`src/rtl/booth_pkg.sv`:
```
// -----------------------------------------------------------------------------
// booth_pkg
// Shared types and helpers for the sequential radix-2 Booth multiplier.
//   state_t     : controller states (IDLE, RUN, DONE)
//   BOOTH_*     : codes for the examined bit pair {Q[0], q_1}
//   cnt_width() : width of the iteration counter for a given operand width
// -----------------------------------------------------------------------------
package booth_pkg;

  typedef enum logic [1:0] {
    IDLE = 2'd0,
    RUN  = 2'd1,
    DONE = 2'd2
  } state_t;

  // {Q[0], q_1}: 01 -> add multiplicand, 10 -> subtract, 00/11 -> no add
  localparam logic [1:0] BOOTH_ADD = 2'b01;
  localparam logic [1:0] BOOTH_SUB = 2'b10;

  // The counter must hold WIDTH+1 (the iteration count).
  function automatic int cnt_width(input int width);
    return $clog2(width + 2);
  endfunction

endpackage

```
`src/rtl/booth_step.sv`:
```
// -----------------------------------------------------------------------------
// booth_step
// One combinational radix-2 Booth iteration on an N-bit multiplier.
//   a_in  [N:0]   : accumulator (one guard bit above N, never overflows)
//   q_in  [N-1:0] : multiplier / low product bits
//   q1_in         : bit shifted out of Q on the previous step
//   m     [N:0]   : sign-extended multiplicand
//   a_out, q_out, q1_out : state after add/sub and arithmetic shift right
// -----------------------------------------------------------------------------
module booth_step
  import booth_pkg::*;
#(
  parameter int N = 9
) (
  input  logic [N:0]   a_in,
  input  logic [N-1:0] q_in,
  input  logic         q1_in,
  input  logic [N:0]   m,
  output logic [N:0]   a_out,
  output logic [N-1:0] q_out,
  output logic         q1_out
);

  logic [N:0] sum;

  // NOTE: every signal written in a combinational block gets a default first,
  // otherwise an unlisted case infers a latch.
  always_comb begin
    sum = a_in;
    case ({q_in[0], q1_in})
      BOOTH_ADD: sum = a_in + m;
      BOOTH_SUB: sum = a_in - m;
      default:   sum = a_in;
    endcase
  end

  // Arithmetic shift right of {A, Q, q_1}: the accumulator MSB is replicated
  // and the old q_1 falls off the end.
  assign {a_out, q_out, q1_out} = {sum[N], sum, q_in};

endmodule

```
`src/rtl/booth_mult_seq.sv`:
```
// -----------------------------------------------------------------------------
// booth_mult_seq
// Multi-cycle radix-2 Booth multiplier, one Booth step per clock.
//   clk, rst_n   : rising-edge clock, asynchronous active-low reset
//   start        : request, accepted only while idle
//   is_signed    : 1 = two's-complement operands, 0 = unsigned
//   a, b         : multiplicand / multiplier, captured with start
//   busy         : high while iterating
//   done         : one-cycle pulse when c is updated
//   c            : 2*WIDTH-bit product register, held between operations
// Operands are extended to WIDTH+1 bits (sign or zero) so both modes share
// the same signed datapath; WIDTH+1 iterations are always performed.
// -----------------------------------------------------------------------------
module booth_mult_seq
  import booth_pkg::*;
#(
  parameter int WIDTH = 8
) (
  input  logic               clk,
  input  logic               rst_n,
  input  logic               start,
  input  logic               is_signed,
  input  logic [WIDTH-1:0]   a,
  input  logic [WIDTH-1:0]   b,
  output logic               busy,
  output logic               done,
  output logic [2*WIDTH-1:0] c
);

  localparam int N  = WIDTH + 1;
  localparam int CW = cnt_width(WIDTH);

  state_t          state_q, state_n;
  logic [N:0]      m_q, a_q, a_nxt;
  logic [N-1:0]    q_q, q_nxt;
  logic            q1_q, q1_nxt;
  logic [CW-1:0]   cnt_q;
  logic [2*WIDTH-1:0] c_q;
  logic            done_q;

  logic [N:0]      a_ext;
  logic [N-1:0]    b_ext;

  // The extension bit of each operand is its MSB only in signed mode; the
  // multiplicand gets one extra copy to fill the accumulator guard bit.
  assign a_ext = {{2{is_signed & a[WIDTH-1]}}, a};
  assign b_ext = {is_signed & b[WIDTH-1], b};

  booth_step #(.N(N)) u_step (
    .a_in   (a_q),
    .q_in   (q_q),
    .q1_in  (q1_q),
    .m      (m_q),
    .a_out  (a_nxt),
    .q_out  (q_nxt),
    .q1_out (q1_nxt)
  );

  // State register
  // NOTE: sequential state uses non-blocking assignments so every register
  // samples pre-edge values, independent of block ordering.
  always_ff @(posedge clk or negedge rst_n) begin
    if (!rst_n) state_q <= IDLE;
    else        state_q <= state_n;
  end

  // Next-state logic
  always_comb begin
    state_n = state_q;
    case (state_q)
      IDLE:    if (start) state_n = RUN;
      RUN:     if (cnt_q == CW'(1)) state_n = DONE;
      DONE:    state_n = IDLE;
      default: state_n = IDLE;
    endcase
  end

  // Output logic
  always_comb begin
    busy = (state_q == RUN);
  end

  // Datapath, counter and result register
  // NOTE: all working registers are reset too, so an aborted operation leaves
  // no stale partial product behind.
  always_ff @(posedge clk or negedge rst_n) begin
    if (!rst_n) begin
      m_q    <= '0;
      a_q    <= '0;
      q_q    <= '0;
      q1_q   <= 1'b0;
      cnt_q  <= '0;
      c_q    <= '0;
      done_q <= 1'b0;
    end else begin
      done_q <= 1'b0;
      case (state_q)
        IDLE: begin
          if (start) begin
            m_q   <= a_ext;
            a_q   <= '0;
            q_q   <= b_ext;
            q1_q  <= 1'b0;
            cnt_q <= CW'(N);
          end
        end
        RUN: begin
          a_q   <= a_nxt;
          q_q   <= q_nxt;
          q1_q  <= q1_nxt;
          cnt_q <= cnt_q - CW'(1);
        end
        DONE: begin
          // Low 2*WIDTH bits of {A, Q}: Q supplies WIDTH+1, A the rest.
          c_q    <= {a_q[WIDTH-2:0], q_q};
          done_q <= 1'b1;
        end
        default: ;
      endcase
    end
  end

  assign c    = c_q;
  assign done = done_q;

endmodule

```
`config.mk`:
```
export PLATFORM = asap7
export DESIGN_NAME = booth_mult_seq
export DESIGN_NICKNAME = d
export VERILOG_FILES = /design/src/rtl/booth_pkg.sv /design/src/rtl/booth_step.sv /design/src/rtl/booth_mult_seq.sv
export SDC_FILE = /design/constraint.sdc
export NUM_CORES = 1
export LEC_CHECK = 0
export BUFFER_PORTS_ARGS = -buffer_cell BUFx3_ASAP7_75t_R
export CAP_MARGIN = 30
export CORE_MARGIN = 1
export CORE_UTILIZATION = 25
export CORNER = TC
export CTS_CLUSTER_DIAMETER = 40
export DETAILED_ROUTE_END_ITERATION = 8
export PLACE_DENSITY = 0.54
export SLEW_MARGIN = 20
export SYNTH_ARGS = -nofsm -noshare
export SYNTH_HDL_FRONTEND = slang
export SYNTH_HIERARCHICAL = 1
export SYNTH_MINIMUM_KEEP_SIZE = 0
export SYNTH_SLANG_ARGS = --single-unit
```
`constraint.sdc`:
```
# times in ps, capacitances in fF
create_clock -name clk -period 580 [get_ports clk]
set_clock_uncertainty 10 [all_clocks]
set_input_delay 58 -clock clk [delete_from_list [all_inputs] [get_ports clk]]
set_output_delay 58 -clock clk [all_outputs]
set_load 5 [all_outputs]
```
==> Word level (Yosys, flattened, before mapping) <==
Cells that the tools add are included.
{ "totals": {"ff_bits": 52, "inputBits": 20, "output_inout_bits": 18, "elab_cells": 38} }
{ "classes": {"n_addsub": 3, "n_eq_ne": 7, "muxes": 13, "n_bitwise": 2, "reduce_logical": 5} }
{ "ops": {"columns": ["cell", "n"], "rows": [
  ["10-bit one-hot mux with 2 select lines", 2],
  ["9-bit one-hot mux with 2 select lines", 1],
  ["10-bit adder", 1],
  ["10-bit two-way mux", 1],
  ["10-bit subtractor", 1],
  ["9-bit two-way mux", 1],
  ["4-bit one-hot mux with 2 select lines", 1],
  ["2-bit AND reduction", 3],
  ["2-bit by 1-bit equality test with 1-bit output, second input constant", 2],
  ["2-bit equality test, second input constant", 2],
  ["4-bit by 1-bit equality test with 1-bit output, second input constant", 1],
  ["2-bit two-way mux", 2],
  ["4-bit two-way mux", 1],
  ["2-bit one-hot mux with 2 select lines", 1],
  ["4-bit by 1-bit subtractor with 4-bit output, second input constant", 1],
  ["1-bit AND", 2],
  ["2-bit logical NOT", 1],
  ["1-bit two-way mux", 2],
  ["2-bit by 1-bit inequality test with 1-bit output, second input constant", 1],
  ["2-bit inequality test, second input constant", 1],
  ["1-bit one-hot mux with 2 select lines", 1],
  ["2-bit nonzero test", 1]
]} }

==> Depth between registers and ports, before layout <==
Gate-level depths: netlist of run 1.
{ "depth": {"depth_word": 3, "depth_mapped": 17, "ltp_nobuf": 16} }

==> Cells and area by module <==
Netlist of run 1, hierarchy kept.
{ "modules_own_cells": {"columns": ["mod", "instances", "cells_each", "area_each_um2", "seq_area_each_um2"], "rows": [
  ["booth_mult_seq", 1, 234, 34.875, 19.712],
  ["booth_step", 1, 132, 14.288, 0.000]
]} }

==> Worst setup path before layout of run 1 <==
OpenSTA, ideal clock, no wires.
{ "synth_timing": {"path_kind": "register to register", "start": "register q_q[0]", "end": "register a_q[7]", "setup_time_ps": 21.7, "arrival_time_ps": 485.4, "required_ps": 548.3, "setup_slack_ps": 62.9, "path_stages_with_launch": 18, "path_buffers": 1, "synth_period_minus_slack_ps": 517.1, "path_cell_list": "DFFASRHQNx1 > INVx1 > BUFx2 > INVx1 > OA21x2 > AO211x2 > AO32x1 > NAND2x1 > INVx1 > FAx1 > MAJx2 > MAJx2 > MAJx2 > MAJx2 > XOR2x2 > NAND2x1 > XNOR2x2 > AO32x1"} }
{ "synth_between": {"elab_chain_len": 3, "elab_cells_between_ends": 4, "cone_classes": "2 x eq/ne; 2 x mux"} }
{ "synth_lines": {"columns": ["element", "line_no", "rtl"], "rows": [
  ["start, declared", "booth_mult_seq.sv:35", "logic [N-1:0] q_q, q_nxt;"],
  ["start signal, assigned", "booth_mult_seq.sv:102", "q_q <= b_ext;"],
  ["start signal, assigned", "booth_mult_seq.sv:109", "q_q <= q_nxt;"],
  ["2-bit equality test / 2-bit by 1-bit equality test with 1-bit output (equally long branches)", "booth_step.sv:30", "case ({q_in[0], q1_in})"],
  ["10-bit one-hot mux with 2 select lines *", "booth_step.sv:30", null],
  ["via a_nxt[7]", "booth_mult_seq.sv:34", "logic [N:0] m_q, a_q, a_nxt;"],
  ["10-bit one-hot mux with 2 select lines *", "booth_mult_seq.sv:97", "case (state_q)"],
  ["end signal, assigned", "booth_mult_seq.sv:108", "a_q <= a_nxt;"],
  ["end, declared", "booth_mult_seq.sv:34", null]
]} }
The timed path passes the listed nets; every way through them passes the cells marked *.
A chain may end at the register's enable or synchronous reset.

==> Worst setup path in the final report of run 1 <==
Same ends and word-level chain as after synthesis.

==> summary.md, run 1 <==
| Metric | Value |
|---|---|
| Status | finished clean |
| R2R setup slack | 43 ps |
| Minimum clock period | about 540 ps |
| Largest net degree at the start of global routing | 53 |
| Root Buffer | BUFx4 |
| Setup TNS | 0 ps |
| Vias/cell | 5.85 |
| Post-Syn Area | a little under 50 um^2 |
| DR pass1 iterations | 4 |
| RSZ-0062 raised after global routing | no |
| Core ar. | about 190 um^2 |
| Seq/Total Area, Yosys | 0.401 |
| Crit path kind | flip-flop to flip-flop |
| First-pass GRT wire length | approximately 1500 um |
| Starting density of the core | 0.255 |
| Crit path DAT | 568 ps |
| CTS tree | done |
| Area Growth Syn to Fin | 15.3% |
| DIE HEIGHT | between 15 and 20 um |
| Synth area leader | DFFASRHQNx1 |
| Hold Crit Class | input pin to flip-flop |
| Fmax | ~1.9 GHz |
| Dpl hpwl | between 600 and 700 um |
| Synth top area share | 0.401 |
| CTS Sinks | 52 |
| Post-DP Area | about 55 um^2 |
| Number of placed cells counting well taps | 531 |
| DRT antenna net count | 0 |
| Nature of the critical path endpoint | flip-flop |
| R2r endpoint | a_q[7] |
| Synthesis Warnings | 33 |
| CTS HTree Levels | 2 |
| WHS Endpoint | m_q[0] |
| Syn Inst Count | roughly 370 |
| Critical Path RT | slightly above 600 ps |
| Total track usage | 0.0425 |
| Port bufs | 37 |
| Drt total wl | 864 um |
| CTS Buf Count | 5 |
| GP Congestion | between 0.5 and 0.6 |
| Worst Reg2Reg Path Length in Cells | 16 |
| Critical hold path startpoint | a[0] |
| Worst-Margin Slew | approximately 220 ps |
| Num ports | 38 |
| Main synth FF type | DFFASRHQNx1 |
| FP Rows | between 50 and 60 |
| Share of layout cells above drive strength 1 | 0.318 |
| Ant diodes | 0 |
| Pins Over Slew Limit | 0 |
| Initial detailed-routing violation count | 86 |
| Post-CTS Resized | 0 |
| Async SR Flop Fraction | 1.00 |
| Chip Width | 16.0 um |
| Final period utilization | 0.926 |
| Clock Path Buffers | 2 |
| Fin area | ~57 um^2 |
| Synth area leaders | DFFASRHQNx1, OA21x2, XNOR2x2, INVx1, AO21x1 |
| Relative slew slack | 0.327 |
| Number of global-route vias before repair | about 3k |
| Nets | approximately 470 |
| Synth unique cells | 39 |
| Hold Path Cell Cnt | 2 |
| FF-to-FF Start | q_q[0] |
| Final global-route overflow total | 0 |
| DRC | 0 |
| Routed via count | between 3k and 4k |
| Startpoint types | flip-flop |
| DR WL/cell | roughly 1.6 um |
| Flops & latches, synth | 52 |
| Die area | approximately 260 um^2 |
| Layout Cells excl Fill | between 500 and 600 |
| Clock-pin slew on the worst setup and hold paths | around 29 ps |
| Clock Latency Late Sink | a little under 60 ps |
| Syn Area/Cell | between 0.1 and 0.15 um^2 |
| Final Hold Viols | 0 |
| Setup-failing EPs final | 0 |
| Max-cap violations | 0 |
| Critical-path maximum fanout | 8 |
==> layout make-up <==
| cell class | count | area, um^2 |
|---|---|---|
| Tie cell | 52 | 2.27 |
| Clock inverter | 2 | 0.175 |
| Multi-Input combinational cell | 221 | 24.1 |
| Clock buffer | 6 | 0.685 |
| Timing Repair Buffer | 45 | 3.83 |
| Sequential cell | 52 | 19.7 |
| Tap cell | 102 | 2.97 |
| Inverter | 66 | 2.93 |
| Fill cell | 933 | 136 |
==> through the flow <==
| stage | hold slack, ps | worst slack [ps] | utilization |
|---|---|---|---|
| 2_1_floorplan | 26.8 | 62.9 | - |
| 3_3_place_gp | 46.2 | 49.9 | 0.287 |
| 3_5_place_dp | 46.7 | 42.1 | 0.287 |
| 4_1_cts | 0.131 | 41.9 | 0.292 |
| 5_1_grt | 0.171 | 23.0 | 0.294 |
| 6_report | 2.61 | 42.9 | 0.294 |
==> synthesized netlist by cell type, types with 2 or more instances <==
library cell,instances
AO32x1,13
BUFx4f,2
INVx1,64
BUFx2,18
OR3x1,22
NOR2x1,16
AND2x2,10
AO21x1,29
AO221x1,4
OR4x1,2
OAI21x1,3
OR2x2,5
DFFASRHQNx1,52
AO31x2,2
XOR2x2,6
MAJx2,5
AOI21x1,3
FAx1,2
AND3x1,13
OA21x2,32
BUFx6f,5
XNOR2x2,18
NAND2x1,21
XNOR2x1,2
OA211x2,3
==> worst max-delay path, stage by stage (launching register included) <==
cell	delay, ps
DFFASRHQNx1	65
INVx1	33
INVx1	30
OA21x2	33
AO211x2	32
AO32x1	38
NAND2x1	12
INVx1	14
FAx1	27
MAJx2	39
MAJx2	31
MAJx2	29
MAJx2	28
XOR2x2	33
NAND2x1	9
XNOR2x2	29
AO32x1	23
==> logic make-up after synthesis <==
kind of cell | synth area share
AOI/OAI and AO/OA | 0.211
and+or+nand+nor | 0.173
buffers and inverters | 0.108
DFF | 0.401
xor gates and xnor gates | 0.0854
adders and majority gates | 0.0216
other | 0.000890
==> flip-flops by register name (all words and copies together), names as in the netlist <==
register and flops:
c 16, a_q 10, m_q 9, q_q 9, cnt_q 4, state_q 2, done 1, q1_q 1
==> routing by layer <==
metal,up-vias,track usage,part of all wire,wire [um]
M1,1290,-,-,-
M2,1777,0.0971,0.43,371
M3,98,0.0827,0.48,417
M4,28,0.0116,0.050,43
M5,0,0.0160,0.036,31
M6,0,0,0,0
M7,-,0,0,0
==> worst max-delay path by stage <==
stage | from | to | slack, ps
finish | q_q[0] | a_q[7] | 43
detailed placement | q_q[0] | a_q[7] | 42
floorplan | q_q[0] | a_q[7] | 63
global placement | q_q[0] | a_q[7] | 50
CTS | q_q[0] | a_q[7] | 42
global route | q_q[0] | a_q[7] | 23
==> placed cells by master (no fill, tap or decap), types with 2 or more instances in the layout <==
| cell type | n |
|---|---|
| OA21x2 | 32 |
| AO31x2 | 2 |
| INVx3 | 2 |
| OR2x2 | 5 |
| XNOR2x2 | 18 |
| AND2x2 | 10 |
| NOR2x1 | 16 |
| BUFx2 | 7 |
| XNOR2x1 | 2 |
| AO21x1 | 29 |
| AND3x1 | 13 |
| FAx1 | 2 |
| NAND2x1 | 21 |
| OAI21x1 | 3 |
| OA211x2 | 3 |
| AOI21x1 | 3 |
| OR3x1 | 22 |
| TIEHIx1 | 52 |
| BUFx4 | 5 |
| MAJx2 | 5 |
| INVx1 | 64 |
| OR4x1 | 2 |
| AO221x1 | 4 |
| XOR2x2 | 6 |
| DFFASRHQNx1 | 52 |
| AO32x1 | 13 |
| BUFx3 | 38 |
==> repair_timing <==
item	in CTS	in global routing
hold buffers	0	7
hold endpoints to repair	0	7
setup buffers	0	0
Power of run 1 is not shown: default switching activity piles up to over one toggle a cycle in this logic, so the estimate is an artifact.
==> inputs of run 2 (changes only) <==
ABC_AREA = 1   (was unset)
CORE_ASPECT_RATIO = 1.5   (was unset)
CORE_UTILIZATION = 35   (was 25)
PLACE_DENSITY = 0.65   (was 0.54)
==> summary.md, run 2 <==
| Metric | Value |
|---|---|
| CTS HTree Levels | 2 (unchanged) |
| Root Buffer | BUFx4 |
| Post-Syn Area | 52.4 um^2 (+6.5%) |
| GP Congestion | 0.524 (-0.96%) |
| DRT antenna net count | 0 (unchanged) |
| Ant diodes | 0 (unchanged) |
| Chip Width | 12.0 um (-25%) |
| Max-cap violations | 0 (unchanged) |
| Initial detailed-routing violation count | 115 (+34%) |
| Num ports | 38 (unchanged) |
| Setup repair bufs after CTS | 0 (unchanged) |
| Top post-synthesis cells by count | INVx1, DFFASRHQNx1, NOR2x1, AOI21x1, NAND2x1 |
| Nature of the critical path endpoint | flip-flop |
| Most frequent cell after synthesis | INVx1 |
| Async SR Flop Fraction | 1.00 (unchanged) |
| Status | finished clean |
| DRC | 0 (unchanged) |
| Main synth FF type | DFFASRHQNx1 |
| Drt total wl | 764 um (-12%) |
| DR pass1 iterations | 3 (-1) |
| M4 routed WL | 30 um (-30%) |
| Hold Crit Class | input pin to flip-flop |
| Footprint of the multi-input gates | 26.9 um^2 (+12%) |
| Most frequent cells in the layout | INVx1, DFFASRHQNx1, TIEHIx1 |
| Reg area | 19.7 um^2 (unchanged) |
| DR WL/cell | 1.30 um (-18%) |
| Flops & latches, synth | 52 (unchanged) |
| Starting density of the core | 0.355 (+0.0996) |
| Clock Latency Late Sink | 60 ps (about the same) |
| Synthesis Warnings | 33 (unchanged) |
| Pwr per Cell Area | about 15,000 nW/um^2 |
| Critical Path RT | 611 ps (about the same) |
| CTS Sinks | 52 (unchanged) |
| M3 routed WL | 410 um (-1.7%) |
| Synth area leader | DFFASRHQNx1 |
| Synth top area share | 0.376 (-0.0245) |
| Layout Cells excl Fill | 586 (+7.3%) |
| CTS tree | done |
| Total power | ~0.93 mW |
| Worst VDD drop | 0.00337 V |
| CTS Buf Count | 5 (unchanged) |
| Crit path DAT | 466 ps (-103 ps) |
| Total track usage | 0.0497 (+0.00727) |
| Critical-path maximum fanout | 5 (-3) |
| Clock-pin slew on the worst setup and hold paths | 31 ps (+2 ps) |
| Syn Inst Count | 402 (+9.8%) |
| Share of layout cells above drive strength 1 | 0.221 (-0.0970) |
| Setup-failing EPs final | 0 (unchanged) |
| Final global-route overflow total | 0 (unchanged) |
| Final period utilization | 0.749 (-0.177) |
| Startpoint types | flip-flop |
| Final Hold Viols | 0 (unchanged) |
| Synth unique cells | 31 (-21%) |
| Largest net degree at the start of global routing | 53 (unchanged) |
| Vias/cell | 5.38 (-8.0%) |
| Dpl hpwl | 626 um (-2.8%) |
| Routed via count | 3,153 (-1.3%) |
| Setup TNS | 0 ps (unchanged) |
| Nets | 497 (+6.9%) |
| Commonest non-fill, non-tap cell in the layout | INVx1 |
| Die area | 204 um^2 (-21%) |
| Core ar. | 148 um^2 (-23%) |
| Syn Area/Cell | 0.130 um^2 (-3.0%) |
| Minimum clock period | 434 ps (-103 ps) |
| Area Growth Syn to Fin | 14.3% |
| Leak Pwr | 36.8 nW |
| RSZ-0062 raised after global routing | no |
| Number of global-route vias before repair | 3,113 (+1.2%) |
| FP Rows | 55 (+7.8%) |
| Pins Over Slew Limit | 0 (unchanged) |
| Fmax | 2.30 GHz (+24%) |
| First-pass GRT wire length | 1380 um (-5.1%) |
| Max reg flops | 16 (unchanged) |
| Port bufs | 37 (unchanged) |
| Final setup margin | 146 ps (+103 ps) |
| Synth area leaders | DFFASRHQNx1, AOI21x1, NOR2x1, INVx1, NAND2x1 |
| Number of placed cells counting well taps | 577 (+8.7%) |
| M2 WL | 295 um (-20%) |
| DIE HEIGHT | 17.0 um (+6.0%) |
| Clock Path Buffers | 2 (unchanged) |
| Fill count | 752 (-19%) |
| Worst-Margin Slew | 193 ps (-22.4 ps) |
| Pre-CTS WS | 149 ps (+107 ps) |
| Relative slew slack | 0.397 (+0.0701) |
| Seq/Total Area, Yosys | 0.376 (-0.0245) |
| Crit path kind | flip-flop to flip-flop |
-- run 2: cell types whose count changed in the layout (fill, tap and decap cells not counted), sizes merged, moves of 17 or more --
cell   change
NOR2      +28
OR3       -20
AOI21     +37
OA21      -29
NAND2     +17
-- run 2: cell type report --
type | instances | area share
Clock buffer | 7 | 0.0127
Clock inverter | 1 | 0.00146
Inverter | 78 | 0.0582
Multi-Input combinational cell | 247 | 0.450
Sequential cell | 52 | 0.329
Tap cell | 110 | 0.0536
Tie cell | 52 | 0.0380
Timing Repair Buffer | 39 | 0.0567
-- run 2: repair_timing --
item,in CTS,in global routing
hold buffers,0,1
hold endpoints to repair,0,1
resized for setup,0,0
-- run 2: path summary, 6_finish.rpt --
path                       startpoint        to  slack [ps]  cells after the start
max                            q_q[0]    a_q[7]         146                     15
min                              a[1]    m_q[1]           3                      2
max reg2reg                    q_q[0]    a_q[7]         146                     15
min reg2reg                    m_q[7]    m_q[7]          45                      1
max in group asynchronous       rst_n    m_q[6]         510                      1
min in group asynchronous       rst_n  cnt_q[2]           5                      1
-- run 2: kinds of logic after synthesis --
| group | synth area share |
|---|---|
| xor gates and xnor gates | 0.0434 |
| buffers and inverters | 0.108 |
| other | 0.000835 |
| and+or+nand+nor | 0.217 |
| AOI/OAI and AO/OA | 0.243 |
| DFF | 0.376 |
| adders and majority gates | 0.0103 |
-- run 2: metal layers --
layer,track usage,share of wire
M7,0,0
M6,0,0
M5,0.0155,0.035
M4,0.00982,0.039
M3,0.110,0.54
M2,0.105,0.39
-- run 2: power breakdown --
group	switching [mW]	leakage, nW	internal (mW)
clock	0.0335	1.01	0.0240
sequential	0.0338	8.70	0.176
combinational	0.369	27.1	0.289
total	0.436	36.8	0.490
-- run 2: per-stage QoR --
step,util,hold WS [ps],instance area [um^2]
3_5_place_dp,0.400,47.1,58.9
2_1_floorplan,-,26.8,54.6
3_3_place_gp,0.400,47.1,58.9
6_report,0.406,3.49,59.9
4_1_cts,0.405,1.95,59.8
5_1_grt,0.406,0.928,59.9
-- run 2: critical path, stage by stage (launching register included) --
cell,delay (ps)
DFFASRHQNx1,64
INVx1,31
INVx1,17
NOR2x1,31
NOR2x1,23
NOR2x1,29
NOR3x1,24
OAI21x1,21
INVx1,15
FAx1,30
NAND2x1,18
AOI21x1,19
AOI21x1,17
XOR2x1,27
AOI21x1,12
AO22x2,24
Power figures use the tool's default switching activity.
==> inputs of run 3 (changes only) <==
ABC_AREA = 0   (was 1)
PLACE_DENSITY = 0.67   (was 0.65)
clock period = 390 ps   (was 580 ps; I/O delays follow)
==> summary.md, run 3 (synthesized netlist as in run 1, its figures left out) <==
| Metric | Value |
|---|---|
| Final setup margin | -89.8 ps (-235 ps) |
| Footprint of the multi-input gates | 24.3 um^2 (-9.6%) |
| Final global-route overflow total | 0 (unchanged) |
| CTS Sinks | 52 (unchanged) |
| Chip Width | 11.7 um (-2.6%) |
| Fmax | 2.08 GHz (-9.5%) |
| Initial detailed-routing violation count | 79 (-31%) |
| GP Congestion | 0.543 (+3.5%) |
| Root Buffer | BUFx4 |
| Total track usage | 0.0606 (+0.0108) |
| CP cell instances | INVx2 -> AND5x2 -> AO211x2 -> AO32x1 -> NAND2x1 -> INVx2 -> FAx1 -> MAJx2 -> MAJx2 -> MAJx2 -> MAJx2 -> XOR2x2 -> NAND2x1 -> XNOR2x2 -> AO32x1 |
| Share of layout cells above drive strength 1 | 0.433 (+0.213) |
| Failing checks | negative hold slack, negative setup slack |
| Core ar. | 138 um^2 (-6.8%) |
| DR WL/cell | 1.48 um (+14%) |
| Slowest cell on crit path | DFFASRHQNx1 |
| CTS tree | done |
| Max-cap violations | 0 (unchanged) |
| Drt total wl | 912 um (+19%) |
| Nets | 531 (+6.8%) |
| Nature of the critical path endpoint | flip-flop |
| Starting density of the core | 0.357 (+0.00259) |
| Clock-pin slew on the worst setup and hold paths | 32 ps (about the same) |
| Relative slew slack | 0.447 (+0.0498) |
| Routed via count | 3,593 (+14%) |
| Minimum clock period | 480 ps (+45.4 ps) |
| DIE HEIGHT | 16.5 um (-2.7%) |
| CTS HTree Levels | 2 (unchanged) |
| Clock Path Buffers | 2 (unchanged) |
| FP Rows | 53 (-3.6%) |
| Commonest non-fill, non-tap cell in the layout | BUFx3 |
| Final Hold Viols | 2 (+2) |
| Port bufs | 37 (unchanged) |
| DRC | 0 (unchanged) |
| Worst-Margin Slew | 177 ps (-15.9 ps) |
| Slowest cell delay on critical path | 69 ps (+5 ps) |
| Critical-path maximum fanout | 5 (unchanged) |
| Pins Over Slew Limit | 0 (unchanged) |
| Critical Path RT | 423 ps (-188 ps) |
| Area Growth Syn to Fin | 28.6% |
| R2r endpoint | a_q[7] |
| Fill count | 747 (-0.66%) |
| DR pass1 iterations | 4 (+1) |
| FF-to-FF Start | m_q[1] |
| Startpoint types | flip-flop |
| First-pass GRT wire length | 1520 um (+10%) |
| Setup TNS | -357 ps (-357 ps) |
| Layout Cells excl Fill | 616 (+5.1%) |
| DRT antenna net count | 0 (unchanged) |
| Num ports | 38 (unchanged) |
| Final period utilization | 1.23 (+0.481) |
| Hold Crit Class | input pin to async pin |
| Vias/cell | 5.83 (+8.4%) |
| Most used cell, CP | MAJx2 |
| Crit path DAT | 513 ps (+48 ps) |
| Most frequent cells in the layout | BUFx3, DFFASRHQNx1, TIEHIx1 |
| WHS | -3.66 ps (-7.15 ps) |
| Dpl hpwl | 703 um (+12%) |
| R2R setup slack | -90 ps (-235 ps) |
| Number of global-route vias before repair | 3,428 (+10%) |
| Crit path kind | flip-flop to flip-flop |
| RSZ-0062 raised after global routing | yes |
| Largest net degree at the start of global routing | 53 (unchanged) |
| Reg area | 19.7 um^2 (unchanged) |
| Worst Reg2Reg Path Length in Cells | 15 (unchanged) |
| Die area | 193 um^2 (-5.2%) |
| CTS Buf Count | 5 (unchanged) |
| Clock Latency Late Sink | 60 ps (about the same) |
| Number of placed cells counting well taps | 586 (+1.6%) |
| Max reg flops | 16 (unchanged) |
| Ant diodes | 0 (unchanged) |
| Status | finished, violations left |
| Setup-failing EPs final | 7 (+7) |
## run 3: per-stage QoR
stage	area (um^2)	setup WS (ps)	utilization
2_1_floorplan	51.5	-112	-
3_3_place_gp	60.0	-97.8	0.436
3_5_place_dp	60.0	-108	0.436
4_1_cts	62.9	-90.1	0.457
5_1_grt	63.2	-106	0.460
6_report	63.2	-89.8	0.460
## run 3: area by class of cell
class | count | area share
Multi-Input combinational cell | 221 | 0.385
Timing Repair Buffer | 111 | 0.151
Sequential cell | 52 | 0.312
Tie cell | 52 | 0.0360
Inverter | 66 | 0.0493
Clock buffer | 6 | 0.0113
Clock inverter | 2 | 0.00669
Tap cell | 106 | 0.0489
## run 3: how the worst max path moves through the flow
stage / from / endpoint / slack [ps] / cells past startpoint
2_1_floorplan: q_q[0] / a_q[7] / -112 / 16
6_report: m_q[1] / a_q[7] / -90 / 15
4_1_cts: m_q[0] / a_q[7] / -90 / 15
3_5_place_dp: q_q[0] / a_q[7] / -108 / 15
3_3_place_gp: q_q[0] / a_q[7] / -98 / 15
5_1_grt: m_q[0] / a_q[7] / -106 / 16
## run 3: what timing repair did
action,4_1_cts,5_1_grt
hold buffers,17,1
gates resized for setup,6,8
setup buffers,5,4
endpoints found under the hold margin,61,1
pin swaps,10,17
setup endpoints to repair,7,7
## run 3: layer usage
metal  vias up  GRT usage  wire (um)
M7           -          0          0
M6           0          0          0
M5           0     0.0201         28
M4          32     0.0117         49
M3         134      0.145        528
M2        2005      0.114        305
M1        1422          -          -
## run 3: worst max-delay path: cells and delay by family (launching register included)
| family | cells | cell delay (ps) |
|---|---|---|
| buf+inv | 2 | 33 |
| compound gates | 3 | 79 |
| fa+ha+maj | 5 | 145 |
| flops | 1 | 69 |
| simple gates | 3 | 64 |
| xor+xnor | 2 | 63 |
Power of run 3 is left out for the same reason.
